--- config.mk ---
export PLATFORM = ihp-sg13g2
export DESIGN_NAME = uart_rx
export DESIGN_NICKNAME = d
export VERILOG_FILES = /design/src/rtl/uart_rx.sv
export SDC_FILE = /design/constraint.sdc
export NUM_CORES = 1
export LEC_CHECK = 0
export ABC_AREA = 1
export BUFFER_PORTS_ARGS = -buffer_cell sg13g2_buf_2
export CAP_MARGIN = 25
export CELL_PAD_IN_SITES_DETAIL_PLACEMENT = 1
export CELL_PAD_IN_SITES_GLOBAL_PLACEMENT = 1
export CORE_MARGIN = 20
export CORE_UTILIZATION = 50
export CTS_BUF_LIST = sg13g2_buf_4
export DETAILED_ROUTE_END_ITERATION = 8
export PLACE_DENSITY = 0.95
export SYNTH_ARGS = -nofsm -noshare
export SYNTH_HDL_FRONTEND = slang
export SYNTH_SLANG_ARGS = --single-unit
--- constraint.sdc ---
create_clock -name clk -period 1.7 [get_ports clk]
set_input_delay 0.34 -clock clk [delete_from_list [all_inputs] [get_ports clk]]
set_output_delay 0.34 -clock clk [all_outputs]
set_load 0.05 [all_outputs]
--- src/rtl/uart_rx.sv ---
// UART receiver: 16x oversampled start/data/parity/stop decode with a valid/ready character port.
// Error flags travel with the held character; overrun pulses when a finished character is dropped.
module uart_rx #(
  parameter int unsigned DATA_BITS  = 8,
  parameter bit          PARITY_EN  = 1'b0,
  parameter bit          PARITY_ODD = 1'b0
) (
  input  logic                 clk,
  input  logic                 rst,
  input  logic                 sample_tick,
  input  logic                 rx_i,
  output logic [DATA_BITS-1:0] rx_data_o,
  output logic                 rx_valid_o,
  input  logic                 rx_ready_i,
  output logic                 frame_err_o,
  output logic                 parity_err_o,
  output logic                 overrun_o,
  output logic                 busy_o
);

  localparam int unsigned BitCntW = $clog2(DATA_BITS + 1);

  typedef enum logic [2:0] {StIdle, StStart, StData, StParity, StStop} state_e;

  state_e               state_q, state_d;
  logic [3:0]           tick_cnt_q, tick_cnt_d;
  logic [BitCntW-1:0]   bit_cnt_q, bit_cnt_d;
  logic [DATA_BITS-1:0] shift_q, shift_d;
  logic                 par_bit_q, par_bit_d;
  logic                 rx_meta_q, rx_s_q;
  logic                 complete;

  logic [DATA_BITS-1:0] data_q, data_d;
  logic                 valid_q, valid_d;
  logic                 ferr_q, ferr_d;
  logic                 perr_q, perr_d;
  logic                 ovr_q, ovr_d;

  always_comb begin
    state_d    = state_q;
    tick_cnt_d = tick_cnt_q;
    bit_cnt_d  = bit_cnt_q;
    shift_d    = shift_q;
    par_bit_d  = par_bit_q;
    complete   = 1'b0;
    if (sample_tick) begin
      unique case (state_q)
        StIdle: begin
          if (!rx_s_q) begin
            state_d    = StStart;
            tick_cnt_d = '0;
          end
        end
        StStart: begin
          if (tick_cnt_q == 4'd7) begin
            // Start bit must still be low at its midpoint, otherwise treat as a glitch
            if (!rx_s_q) begin
              state_d    = StData;
              tick_cnt_d = '0;
              bit_cnt_d  = '0;
            end else begin
              state_d = StIdle;
            end
          end else begin
            tick_cnt_d = tick_cnt_q + 4'd1;
          end
        end
        StData: begin
          if (tick_cnt_q == 4'd15) begin
            shift_d    = {rx_s_q, shift_q[DATA_BITS-1:1]};
            bit_cnt_d  = bit_cnt_q + BitCntW'(1);
            tick_cnt_d = '0;
            if (bit_cnt_q == BitCntW'(DATA_BITS - 1)) begin
              state_d = PARITY_EN ? StParity : StStop;
            end
          end else begin
            tick_cnt_d = tick_cnt_q + 4'd1;
          end
        end
        StParity: begin
          if (tick_cnt_q == 4'd15) begin
            par_bit_d  = rx_s_q;
            tick_cnt_d = '0;
            state_d    = StStop;
          end else begin
            tick_cnt_d = tick_cnt_q + 4'd1;
          end
        end
        StStop: begin
          if (tick_cnt_q == 4'd15) begin
            complete   = 1'b1;
            tick_cnt_d = '0;
            state_d    = StIdle;
          end else begin
            tick_cnt_d = tick_cnt_q + 4'd1;
          end
        end
        default: state_d = StIdle;
      endcase
    end
  end

  always_comb begin
    data_d  = data_q;
    valid_d = valid_q;
    ferr_d  = ferr_q;
    perr_d  = perr_q;
    ovr_d   = 1'b0;
    if (valid_q && rx_ready_i) begin
      valid_d = 1'b0;
    end
    if (complete) begin
      if (!valid_q || rx_ready_i) begin
        data_d  = shift_q;
        ferr_d  = !rx_s_q;
        perr_d  = PARITY_EN & (^shift_q ^ par_bit_q ^ PARITY_ODD);
        valid_d = 1'b1;
      end else begin
        ovr_d = 1'b1;
      end
    end
  end

  always_ff @(posedge clk) begin
    if (rst) begin
      rx_meta_q  <= 1'b1;
      rx_s_q     <= 1'b1;
      state_q    <= StIdle;
      tick_cnt_q <= '0;
      bit_cnt_q  <= '0;
      shift_q    <= '0;
      par_bit_q  <= 1'b0;
      data_q     <= '0;
      valid_q    <= 1'b0;
      ferr_q     <= 1'b0;
      perr_q     <= 1'b0;
      ovr_q      <= 1'b0;
    end else begin
      rx_meta_q  <= rx_i;
      rx_s_q     <= rx_meta_q;
      state_q    <= state_d;
      tick_cnt_q <= tick_cnt_d;
      bit_cnt_q  <= bit_cnt_d;
      shift_q    <= shift_d;
      par_bit_q  <= par_bit_d;
      data_q     <= data_d;
      valid_q    <= valid_d;
      ferr_q     <= ferr_d;
      perr_q     <= perr_d;
      ovr_q      <= ovr_d;
    end
  end

  assign rx_data_o    = data_q;
  assign rx_valid_o   = valid_q;
  assign frame_err_o  = ferr_q;
  assign parity_err_o = perr_q;
  assign overrun_o    = ovr_q;
  assign busy_o       = (state_q != StIdle);

endmodule

==> run summary, run 1 <==
Outcome: complete, no violations
R2R Setup Slk: 420 ps
Num CTS Buffers: 9
Post-synthesis register bit count: 32
GRT Metal4 Usage: 0%
Die X: 116.2 µm
Layout overhead on the synthesized area: 16.65%
Max-fanout violation count: 0
Vias: 1,326
Max-slew violations: 0
Initial drt markers: 73
Clk Latency, worst-skew pair: 220 ps
Clk_skew: 2.321 ps
Reg-to-reg critical path startpoint: tick_cnt_q[0]
Port Buffer Count: 16
CTS tree: built
Ant. Diodes: 0
Filler instances: 391
Final Hold Fails: 0
Cell count after synthesis: 193
Detail Placement HPWL: 3857 µm
Final period util: 75.13%
Reg-to-Reg End: shift_q[0]
Unrepaired setup endpoints after global routing: no
Post-CTS Setup Inserts: 0
Grt Metal3 use: 8.021%
Worst Hold Launch: rx_meta_q
Io pins: 18
Setup TNS Final: 0 ps
Max Root-Sink Buffers: 2
Drt total wl: 5012 µm
Post-layout util: 62.09%
Die area: 13,490 µm²
Final RePlAce weighted congestion: 0.5194
Syn Std Cell Area: 2899 µm²
Seq. cell area: 1568 µm²
DR WL Metal4: 41 µm
Library cells used by synthesis: 25
Metal2 GRT Util: 15.73%
Critical path launch point type: flip-flop
Largest net degree at the start of global routing: 9
Hold Path Sink: rx_s_q
Starting Density: 53.23%
Routed Antenna Nets: 0
Nets: 257
Avg Cell Area, Syn: 15.02 µm²
Max Fclk: 0.7829 GHz
CP max FO: 8
GRT Overall Usage: 5.685%
Routed Metal3 length: 2069 µm
Max-cap violations: 0
CTS Sinks: 32
Busiest grt layer: Metal2
First-pass GRT wire length: 8452 µm
Maximum vdd drop: 7.410 mV
Power density cells: 554.4 nW/µm²
Layout cell share with drive strength beyond 1: 15.20%
Tmin final: 1277 ps
Reg clk slew, reported paths: 40 ps
Congestion Overflow GR: 0
Leak Pwr: 112.9 nW
Most frequent cells in the layout: inv_1, dfrbpq_1, tiehi
Initial antenna violation count: 0
Worst Setup Path Type: flip-flop to flip-flop
Hold crit path type: flip-flop to flip-flop
Critical Path AT: 1380 ps
Die Ht: 116.2 µm
CTS Root Cell: buf_4
Core Box Area: 5447 µm²
FP Rows: 19
H-tree Lvls: 3
Worst-Margin Slew: 309.0 ps
YS warnings: 1
Setup crit end kind: flip-flop
Metal2 Routed Length: 2900 µm
Drc violations: 0
Via count of the first global-routing pass: 1,390
Pre-Repair DR Iteration Count: 4
Post_cts resized: 0
Max-Slew Margin vs Limit: 87.68%
Most common cell after layout, fill and taps aside: inv_1
Finish-stage setup viols: 0
Hold depth: 1
Multi-input gate area: 1029 µm²
Reg2Reg Depth: 6
Sequential fraction of the synthesis area: 54.07%
Hold buffer count at CTS: 0
Vias per cell: 5.304
Worst EP required: 1800 ps
N_taps: 0
WL/cell: 20.05 µm
## routing by layer
metal,up-vias,share of wire [%]
Metal5,-,0
Metal4,0,0.82
Metal3,12,41
Metal2,586,58
Metal1,728,-
## critical path, stage by stage (launching register included)
cell and delay (ps):
dfrbpq_1 210, nand2_2 100, nor3_2 130, nand4_1 300, buf_1 220, o21ai_1 130
a21oi_1 50
## logic make-up (layout without fill, tap and decap cells)
kind of cell / count (synthesis) / count (layout) / synth area share [%]
compound gates: 54 / 54 / 16.90
buf+inv: 44 / 70 / 9.950
flops: 32 / 32 / 54.07
other cells: 2 / 33 / 0.5006
simple gates: 61 / 61 / 18.59
## per-stage QoR
stage	worst slack (ps)	std cells	hold WS [ps]	total power (W)	area, µm²
after floorplan	641.4	224	252.6	0.001425	3124
after global routing	308.6	250	270.5	0.001971	3382
final	422.7	250	270.1	0.001875	3382
after global placement	496.3	241	256.9	0.001514	3251
after detailed placement	425.0	241	264.6	0.001526	3251
after CTS	419.7	250	274.2	0.001886	3382
## worst max-delay path by stage
| stage | from | end | slack [ps] | depth (start not counted) |
|---|---|---|---|---|
| 6_report | tick_cnt_q[0] | shift_q[0] | 420 | 6 |
| 5_1_grt | tick_cnt_q[0] | shift_q[0] | 310 | 6 |
| 4_1_cts | tick_cnt_q[0] | shift_q[0] | 420 | 6 |
| 3_5_place_dp | tick_cnt_q[0] | shift_q[0] | 420 | 6 |
| 3_3_place_gp | tick_cnt_q[0] | shift_q[2] | 500 | 6 |
| 2_1_floorplan | state_q[1] | tick_cnt_q[1] | 640 | 9 |
## final cells by class
cell class	instances	share of cell area (%)
Tie cell	33	7.082
Inverter	37	6.223
Sequential cell	32	46.35
Clock buffer	9	3.863
Multi-Input combinational cell	115	30.42
Timing Repair Buffer	24	6.062
## synthesized netlist by cell type
library cell	n	area share [%]
nor3_2	1	0.56
tielo	1	0.25
nor2b_1	5	1.6
nor2b_2	1	0.44
tiehi	1	0.25
inv_2	2	0.50
nor2_2	3	1.1
buf_2	2	0.63
nand2b_1	4	1.3
dfrbpq_1	32	54
and3_1	1	0.44
inv_4	1	0.38
buf_8	1	0.81
nand3_1	6	1.9
a21oi_1	28	8.8
nand2_2	4	1.5
nor3_1	8	2.5
inv_1	34	6.4
buf_4	1	0.50
nand2_1	13	3.3
buf_1	3	0.75
o21ai_1	26	8.1
nand4_1	1	0.38
nand3b_1	1	0.44
nor2_1	13	3.3
## power by group
part | internal [W] | switching, W | total [W]
registers | 0.00107 | 0.0000315 | 0.00111
clock network | 0.000193 | 0.000165 | 0.000358
logic | 0.000136 | 0.000274 | 0.000411
## state kept, by name (all words and copies together) (netlist names), 3 cells and up
register and count:
bit_cnt_q 4, tick_cnt_q 4, state_q 3, rx_data_o 8, shift_q 8
Note: power is estimated with default switching activity, not from simulation.
==> inputs of run 2 (changes only) <==
==> config.mk (replaced) <==
export PLATFORM = ihp-sg13g2
export DESIGN_NAME = uart_rx
export DESIGN_NICKNAME = d
export VERILOG_FILES = /design/src/rtl/uart_rx.sv
export SDC_FILE = /design/constraint.sdc
export NUM_CORES = 1
export LEC_CHECK = 0
export ABC_AREA = 0
export BUFFER_PORTS_ARGS = -buffer_cell sg13g2_buf_2
export CAP_MARGIN = 25
export CELL_PAD_IN_SITES_DETAIL_PLACEMENT = 1
export CELL_PAD_IN_SITES_GLOBAL_PLACEMENT = 1
export CORE_MARGIN = 20
export CORE_UTILIZATION = 48
export CTS_BUF_LIST = sg13g2_buf_4
export DETAILED_ROUTE_END_ITERATION = 8
export PLACE_DENSITY = 0.93
export SYNTH_ARGS = -nofsm -noshare
export SYNTH_HDL_FRONTEND = slang
export SYNTH_SLANG_ARGS = --single-unit
==> constraint.sdc (replaced) <==
create_clock -name clk -period 1.25 [get_ports clk]
set_input_delay 0.25 -clock clk [delete_from_list [all_inputs] [get_ports clk]]
set_output_delay 0.25 -clock clk [all_outputs]
set_load 0.05 [all_outputs]
==> run 2 against run 1 <==
Compared with the run above:
- global-route usage grew 0.59 points
- combinational power shrank 85%
- total power grew 3.3%
- critical path depth shrank 1
- via count grew 8.4%
- clock power grew 37%
- first-iteration DRC count shrank 22%
- largest cell class unchanged
- critical endpoint unchanged
- sequential power grew 25%
- register-to-register slack lost 340 ps
- core utilization shrank 3.0 points
- largest power group unchanged
- highest routed layer unchanged
==> run summary, run 2 <==
GRT Overall Usage: 6.278% (was 5.685%)
Syn Std Cell Area: 3074 µm² (was 2899 µm²)
CP max FO: 8 (unchanged)
Hold Path Sink: rx_meta_q (was rx_s_q)
CTS tree: built (unchanged)
Ant. Diodes: 0 (unchanged)
Vias: 1,438 (was 1,326)
Max-cap violations: 0 (unchanged)
Bufs and invs on worst path: 1 (unchanged)
Layout overhead on the synthesized area: 15.76% (was 16.65%)
Top delay family on crit path: simple AND/OR/NAND/NOR gates (unchanged)
Die X: 120.0 µm (was 116.2 µm)
Nets: 264 (was 257)
Io pins: 18 (unchanged)
Reg-to-Reg End: shift_q[0] (unchanged)
Reg-to-reg critical path startpoint: tick_cnt_q[1] (was tick_cnt_q[0])
Port Buffer Count: 16 (unchanged)
Initial antenna violation count: 0 (unchanged)
Critical Path AT: 1270 ps (was 1380 ps)
N_taps: 0 (unchanged)
Avg Cell Area, Syn: 15.68 µm² (was 15.02 µm²)
Initial drt markers: 57 (was 73)
Design area: 3558 µm² (was 3382 µm²)
Worst EP required: 1350 ps (was 1800 ps)
YS warnings: 1 (unchanged)
CTS Root Cell: buf_4 (unchanged)
Unrepaired setup endpoints after global routing: no (unchanged)
Synth area leaders: dfrbpq_1, nand2_1, a21oi_1, o21ai_1, nand2b_1 (was dfrbpq_1, a21oi_1, o21ai_1, inv_1, nand2_1)
Tmin final: 1170 ps (was 1277 ps)
H-tree Lvls: 3 (unchanged)
Stages on the worst setup path: 5 (was 6)
Maximum vdd drop: 3.159 mV (was 7.410 mV)
Post-synthesis mux area share: 0% (unchanged)
Library cells used by synthesis: 30 (was 25)
Drt total wl: 5888 µm (was 5012 µm)
Starting Density: 51.02% (was 53.23%)
Layout cell share with drive strength beyond 1: 12.45% (was 15.20%)
Main combinational cell family by area after synthesis: simple AND/OR/NAND/NOR gates (unchanged)
Setup crit end kind: flip-flop (unchanged)
Hold crit path type: input port to flip-flop (was flip-flop to flip-flop)
Core Box Area: 6024 µm² (was 5447 µm²)
Reg2Reg Depth: 5 (was 6)
First-pass GRT wire length: 9799 µm (was 8452 µm)
Clk_skew: 1.170 ps (was 2.321 ps)
Dpl cell area: 3417 µm² (was 3251 µm²)
Leading area contributor after synthesis: dfrbpq_1 (unchanged)
CP max stage delay: 260 ps (was 300 ps)
XOR/XNOR share of the synthesized area: 0.4723% (was 0%)
Count leader, synth: nand2_1 (was inv_1)
Post-synthesis register bit count: 32 (unchanged)
Final Hold Fails: 0 (unchanged)
Die area: 14,400 µm² (was 13,490 µm²)
Worst Hold Launch: rx_i (was rx_meta_q)
Die Ht: 120.0 µm (was 116.2 µm)
Setup TNS Final: 0 ps (unchanged)
Worst-Margin Slew: 228.7 ps (was 309.0 ps)
Synth top area share: 51.01% (was 54.07%)
Leak Pwr: 134.9 nW (was 112.9 nW)
Vias per cell: 5.595 (was 5.304)
Synth top cells by count: nand2_1, dfrbpq_1, a21oi_1, inv_1, o21ai_1 (was inv_1, dfrbpq_1, a21oi_1, o21ai_1)
Post-CTS Setup Inserts: 0 (unchanged)
CTS Sinks: 32 (unchanged)
Simple-Gate Fraction of Synth Area: 25.27% (was 18.59%)
Worst Setup Path Type: flip-flop to flip-flop (unchanged)
Critical path launch point type: flip-flop (unchanged)
Max Root-Sink Buffers: 2 (unchanged)
Num CTS Buffers: 9 (unchanged)
Drc violations: 0 (unchanged)
Final RePlAce weighted congestion: 0.4708 (was 0.5194)
FP Rows: 20 (was 19)
Via count of the first global-routing pass: 1,585 (was 1,390)
Worst path slowest cell: and4_2 (was nand4_1)
Hold depth: 2 (was 1)
Outcome: complete, no violations (unchanged)
Max Fclk: 0.8548 GHz (was 0.7829 GHz)
Detail Placement HPWL: 4614 µm (was 3857 µm)
Most frequent cells in the layout: nand2_1, dfrbpq_1, tiehi (was inv_1, dfrbpq_1, tiehi)
Filler instances: 447 (was 391)
Finish-stage setup viols: 0 (unchanged)
WL/cell: 22.91 µm (was 20.05 µm)
Power density cells: 544.2 nW/µm² (was 554.4 nW/µm²)
Sequential fraction of the synthesis area: 51.01% (was 54.07%)
Placed Instances: 248 (was 241)
Final period util: 93.58% (was 75.13%)
Clk Latency, worst-skew pair: 220 ps (about the same)
Main flop type after synthesis: dfrbpq_1 (unchanged)
Largest net degree at the start of global routing: 9 (unchanged)
Most common cell after layout, fill and taps aside: nand2_1 (was inv_1)
CP cell instances: and4_2 > nand4_1 > buf_1 > nand2_1 > a21oi_1 (was nand2_2 > nor3_2 > nand4_1 > buf_1 > o21ai_1 > a21oi_1)
Max-fanout violation count: 0 (unchanged)
Routed Antenna Nets: 0 (unchanged)
Congestion Overflow GR: 0 (unchanged)
Final non-filler cell total: 257 (was 250)
Compound-cell area share of the yosys netlist: 15.52% (was 16.90%)
Pre-Repair DR Iteration Count: 4 (unchanged)
Cell count after synthesis: 196 (was 193)
Max-Slew Margin vs Limit: 90.88% (was 87.68%)
Max-slew violations: 0 (unchanged)
R2R Setup Slk: 80 ps (was 420 ps)
Reg clk slew, reported paths: 40 ps (about the same)
==> run 2: changes by cell type after synthesis, moves of 4 or more <==
| cell | change |
|---|---|
| inv_1 | -24 |
| nand2_1 | +24 |
| o21ai_1 | -17 |
| nor2_1 | -7 |
| or2_1 | +6 |
| a21o_1 | +4 |
| and2_1 | +4 |
| nand2_2 | -4 |
| nand2b_1 | +4 |
| nand4_1 | +4 |
| nor3_1 | -4 |
==> run 2: area by class of cell <==
| class | instances | area, µm² | area share [%] |
|---|---|---|---|
| tie cells | 33 | 239.5 | 6.731 |
| multi-input cells | 138 | 1277 | 35.90 |
| repair buffers | 35 | 288.5 | 8.108 |
| inverters | 10 | 54.43 | 1.530 |
| clock buffers | 9 | 130.6 | 3.672 |
| flip-flops and latches | 32 | 1568 | 44.06 |
==> run 2: through the flow <==
step,setup WS [ps],total power (W),hold slack (ps),utilization (%)
after floorplan,107.7,0.001444,266.5,-
after global placement,146.0,0.001457,268.9,56.72
after detailed placement,60.51,0.001460,277.9,56.72
after CTS,40.16,0.001946,188.1,58.89
after global routing,3.112,0.001996,176.9,59.07
final,80.19,0.001936,193.4,59.07
==> run 2: worst max-delay path by stage <==
stage	slack, ps	startpoint	endpoint
2_1_floorplan	110	state_q[1]	tick_cnt_q[3]
3_3_place_gp	150	tick_cnt_q[1]	shift_q[4]
3_5_place_dp	60	tick_cnt_q[1]	shift_q[6]
4_1_cts	40	tick_cnt_q[1]	shift_q[6]
5_1_grt	3	tick_cnt_q[1]	shift_q[6]
6_report	80	tick_cnt_q[1]	shift_q[0]
==> run 2: logic make-up after synthesis <==
logic type,count (synthesis)
buf+inv,24
compound gates,48
other cells,2
flops,32
xor+xnor,1
simple gates,89
==> run 2: timing repair <==
action                                  CTS  global route
hold buffers                              0             0
resized for setup                         0             3
endpoints found under the setup margin    0             8
==> run 2: layer usage <==
metal	wire [µm]	track usage (%)
Metal2	3282	16.81
Metal3	2563	9.277
Metal4	42	0
Metal5	0	0
==> run 2: power by group <==
group | internal [W] | switching [W]
Sequential | 0.00138 | 0.00000339
Clock | 0.000262 | 0.000226
Combinational | 0.0000159 | 0.0000453
==> inputs of run 3 (changes only) <==
==> constraint.sdc (replaced) <==
create_clock -name clk -period 1.25 [get_ports clk]
set_input_delay 0.25 -clock clk [delete_from_list [all_inputs] [get_ports clk]]
set_output_delay 0.25 -clock clk [all_outputs]
set_load 0.02 [all_outputs]
==> run 3 against run 2 <==
Compared with the run above:
- via count rose by 1.7%
- register-to-register slack got worse by 20 ps
- largest cell class unchanged
- critical path type unchanged
- routed wire length fell by 1.1%
==> run summary, run 3 (synthesized netlist as in run 2, its figures left out) <==
Outcome: complete, no violations (unchanged)
Max Fclk: 0.8437 GHz (was 0.8548 GHz)
Routed Metal3 length: 2622 µm (was 2563 µm)
Reg-to-reg critical path startpoint: tick_cnt_q[1] (unchanged)
Worst EP required: 1350 ps (about the same)
Nets: 265 (was 264)
First-pass GRT wire length: 9547 µm (was 9799 µm)
Post-CTS Setup Inserts: 0 (unchanged)
WL/cell: 22.56 µm (was 22.91 µm)
CP max FO: 8 (unchanged)
Metal2 Routed Length: 3157 µm (was 3282 µm)
Placement Setup Slack: 49.44 ps (was 60.51 ps)
Via count of the first global-routing pass: 1,606 (was 1,585)
Reg-to-Reg End: shift_q[0] (unchanged)
Drc violations: 0 (unchanged)
Layout cell share with drive strength beyond 1: 12.79% (was 12.45%)
Die area: 14,400 µm² (unchanged)
Max Root-Sink Buffers: 2 (unchanged)
CP max stage delay: 260 ps (about the same)
Final period util: 94.82% (was 93.58%)
Tmin final: 1185 ps (was 1170 ps)
Vias: 1,462 (was 1,438)
Design area: 3569 µm² (was 3558 µm²)
Dpl cell area: 3426 µm² (was 3417 µm²)
Most common cell after layout, fill and taps aside: nand2_1 (unchanged)
Worst Setup Path Type: flip-flop to flip-flop (unchanged)
DR WL Metal4: 41 µm (was 42 µm)
Post-layout util: 59.25% (was 59.07%)
Critical Path AT: 1280 ps (was 1270 ps)
Worst setup path end: shift_q[0] (unchanged)
Hold crit path type: input port to flip-flop (unchanged)
Starting Density: 51.02% (unchanged)
Clk_skew: 5.867 ps (was 1.170 ps)
Hold slack: 199.7 ps (was 193.4 ps)
Critical path launch point type: flip-flop (unchanged)
Clk Latency, worst-skew pair: 220 ps (about the same)
Setup crit start: tick_cnt_q[1] (unchanged)
Power density cells: 542.9 nW/µm² (was 544.2 nW/µm²)
H-tree Lvls: 3 (unchanged)
Setup crit end kind: flip-flop (unchanged)
Pre-Repair DR Iteration Count: 4 (unchanged)
Drt total wl: 5821 µm (was 5888 µm)
Worst-Margin Slew: 258.5 ps (was 228.7 ps)
Max-fanout violation count: 0 (unchanged)
GRT Overall Usage: 6.082% (was 6.278%)
Layout overhead on the synthesized area: 16.12% (was 15.76%)
Max-slew violations: 0 (unchanged)
Ant. Diodes: 0 (unchanged)
Final Hold Fails: 0 (unchanged)
N_taps: 0 (unchanged)
Leak Pwr: 135.9 nW (was 134.9 nW)
Routed Antenna Nets: 0 (unchanged)
Detail Placement HPWL: 4409 µm (was 4614 µm)
Final RePlAce weighted congestion: 0.4718 (was 0.4708)
Hold depth: 2 (unchanged)
Maximum vdd drop: 6.829 mV (was 3.159 mV)
Bufs and invs on worst path: 1 (unchanged)
FP Rows: 20 (unchanged)
Io pins: 18 (unchanged)
Stages on the worst setup path: 5 (unchanged)
Finish-stage setup viols: 0 (unchanged)
Port Buffer Count: 16 (unchanged)
Initial drt markers: 47 (was 57)
Vias per cell: 5.667 (was 5.595)
Congestion Overflow GR: 0 (unchanged)
Reg clk slew, reported paths: 40 ps (about the same)
Final worst slack: 64.78 ps (was 80.19 ps)
CTS Root Cell: buf_4 (unchanged)
CTS Sinks: 32 (unchanged)
CP cell instances: and4_1 > nand4_1 > buf_1 > nand2_1 > a21oi_1 (was and4_2 > nand4_1 > buf_1 > nand2_1 > a21oi_1)
Highest metal used: Metal4 (unchanged)
Largest net degree at the start of global routing: 9 (unchanged)
Top delay family on crit path: simple AND/OR/NAND/NOR gates (unchanged)
Reg2Reg Depth: 5 (unchanged)
Core Box Area: 6024 µm² (unchanged)
Worst path slowest cell: and4_1 (was and4_2)
R2R Setup Slk: 60 ps (was 80 ps)
Max-Slew Margin vs Limit: 89.69% (was 90.88%)
Num CTS Buffers: 9 (unchanged)
Die Ht: 120.0 µm (unchanged)
Max-cap violations: 0 (unchanged)
Most frequent cells in the layout: nand2_1, dfrbpq_1, tiehi (unchanged)
Initial antenna violation count: 0 (unchanged)
Die X: 120.0 µm (unchanged)
CTS tree: built (unchanged)
[run 3: cell type report]
class	count	area, µm²
Timing Repair Buffer	36	297.6
Multi-Input combinational cell	138	1279
Tie cell	33	239.5
Fill cell	429	2455
Clock buffer	9	130.6
Sequential cell	32	1568
Inverter	10	54.43
[run 3: metal layers]
layer   global-route usage [%]  vias up
Metal3                   9.755        8
Metal2                   15.27      669
Metal5                       0        -
Metal1                       -      785
Metal4                       0        0
[run 3: worst min-delay path by stage]
stage / from / endpoint / slack (ps)
2_1_floorplan: rx_meta_q / rx_s_q / 270
3_3_place_gp: rx_meta_q / rx_s_q / 270
3_5_place_dp: rx_meta_q / rx_s_q / 270
4_1_cts: rx_i / rx_meta_q / 190
5_1_grt: rx_i / rx_meta_q / 190
6_report: rx_i / rx_meta_q / 200
[run 3: what timing repair did]
action	in CTS	in global routing
gates resized for setup	1	2
hold endpoints to repair	0	0
endpoints found under the setup margin	1	8
pin swaps	0	1
hold buffers	0	0
[run 3: power breakdown]
part           internal, W   total, W  switching [W]
Combinational    0.0000166  0.0000584      0.0000418
Sequential         0.00138    0.00139     0.00000321
Clock             0.000262   0.000493       0.000230
Total              0.00166    0.00194       0.000275
[run 3: metrics by stage]
| step | TNS (ps) | std cells | power (W) |
|---|---|---|---|
| global placement | 0 | 249 | 0.001455 |
| floorplan | 0 | 227 | 0.001441 |
| CTS | 0 | 258 | 0.001947 |
| finish | 0 | 258 | 0.001938 |
| global route | -2.909 | 258 | 0.001997 |
| detailed placement | 0 | 249 | 0.001456 |
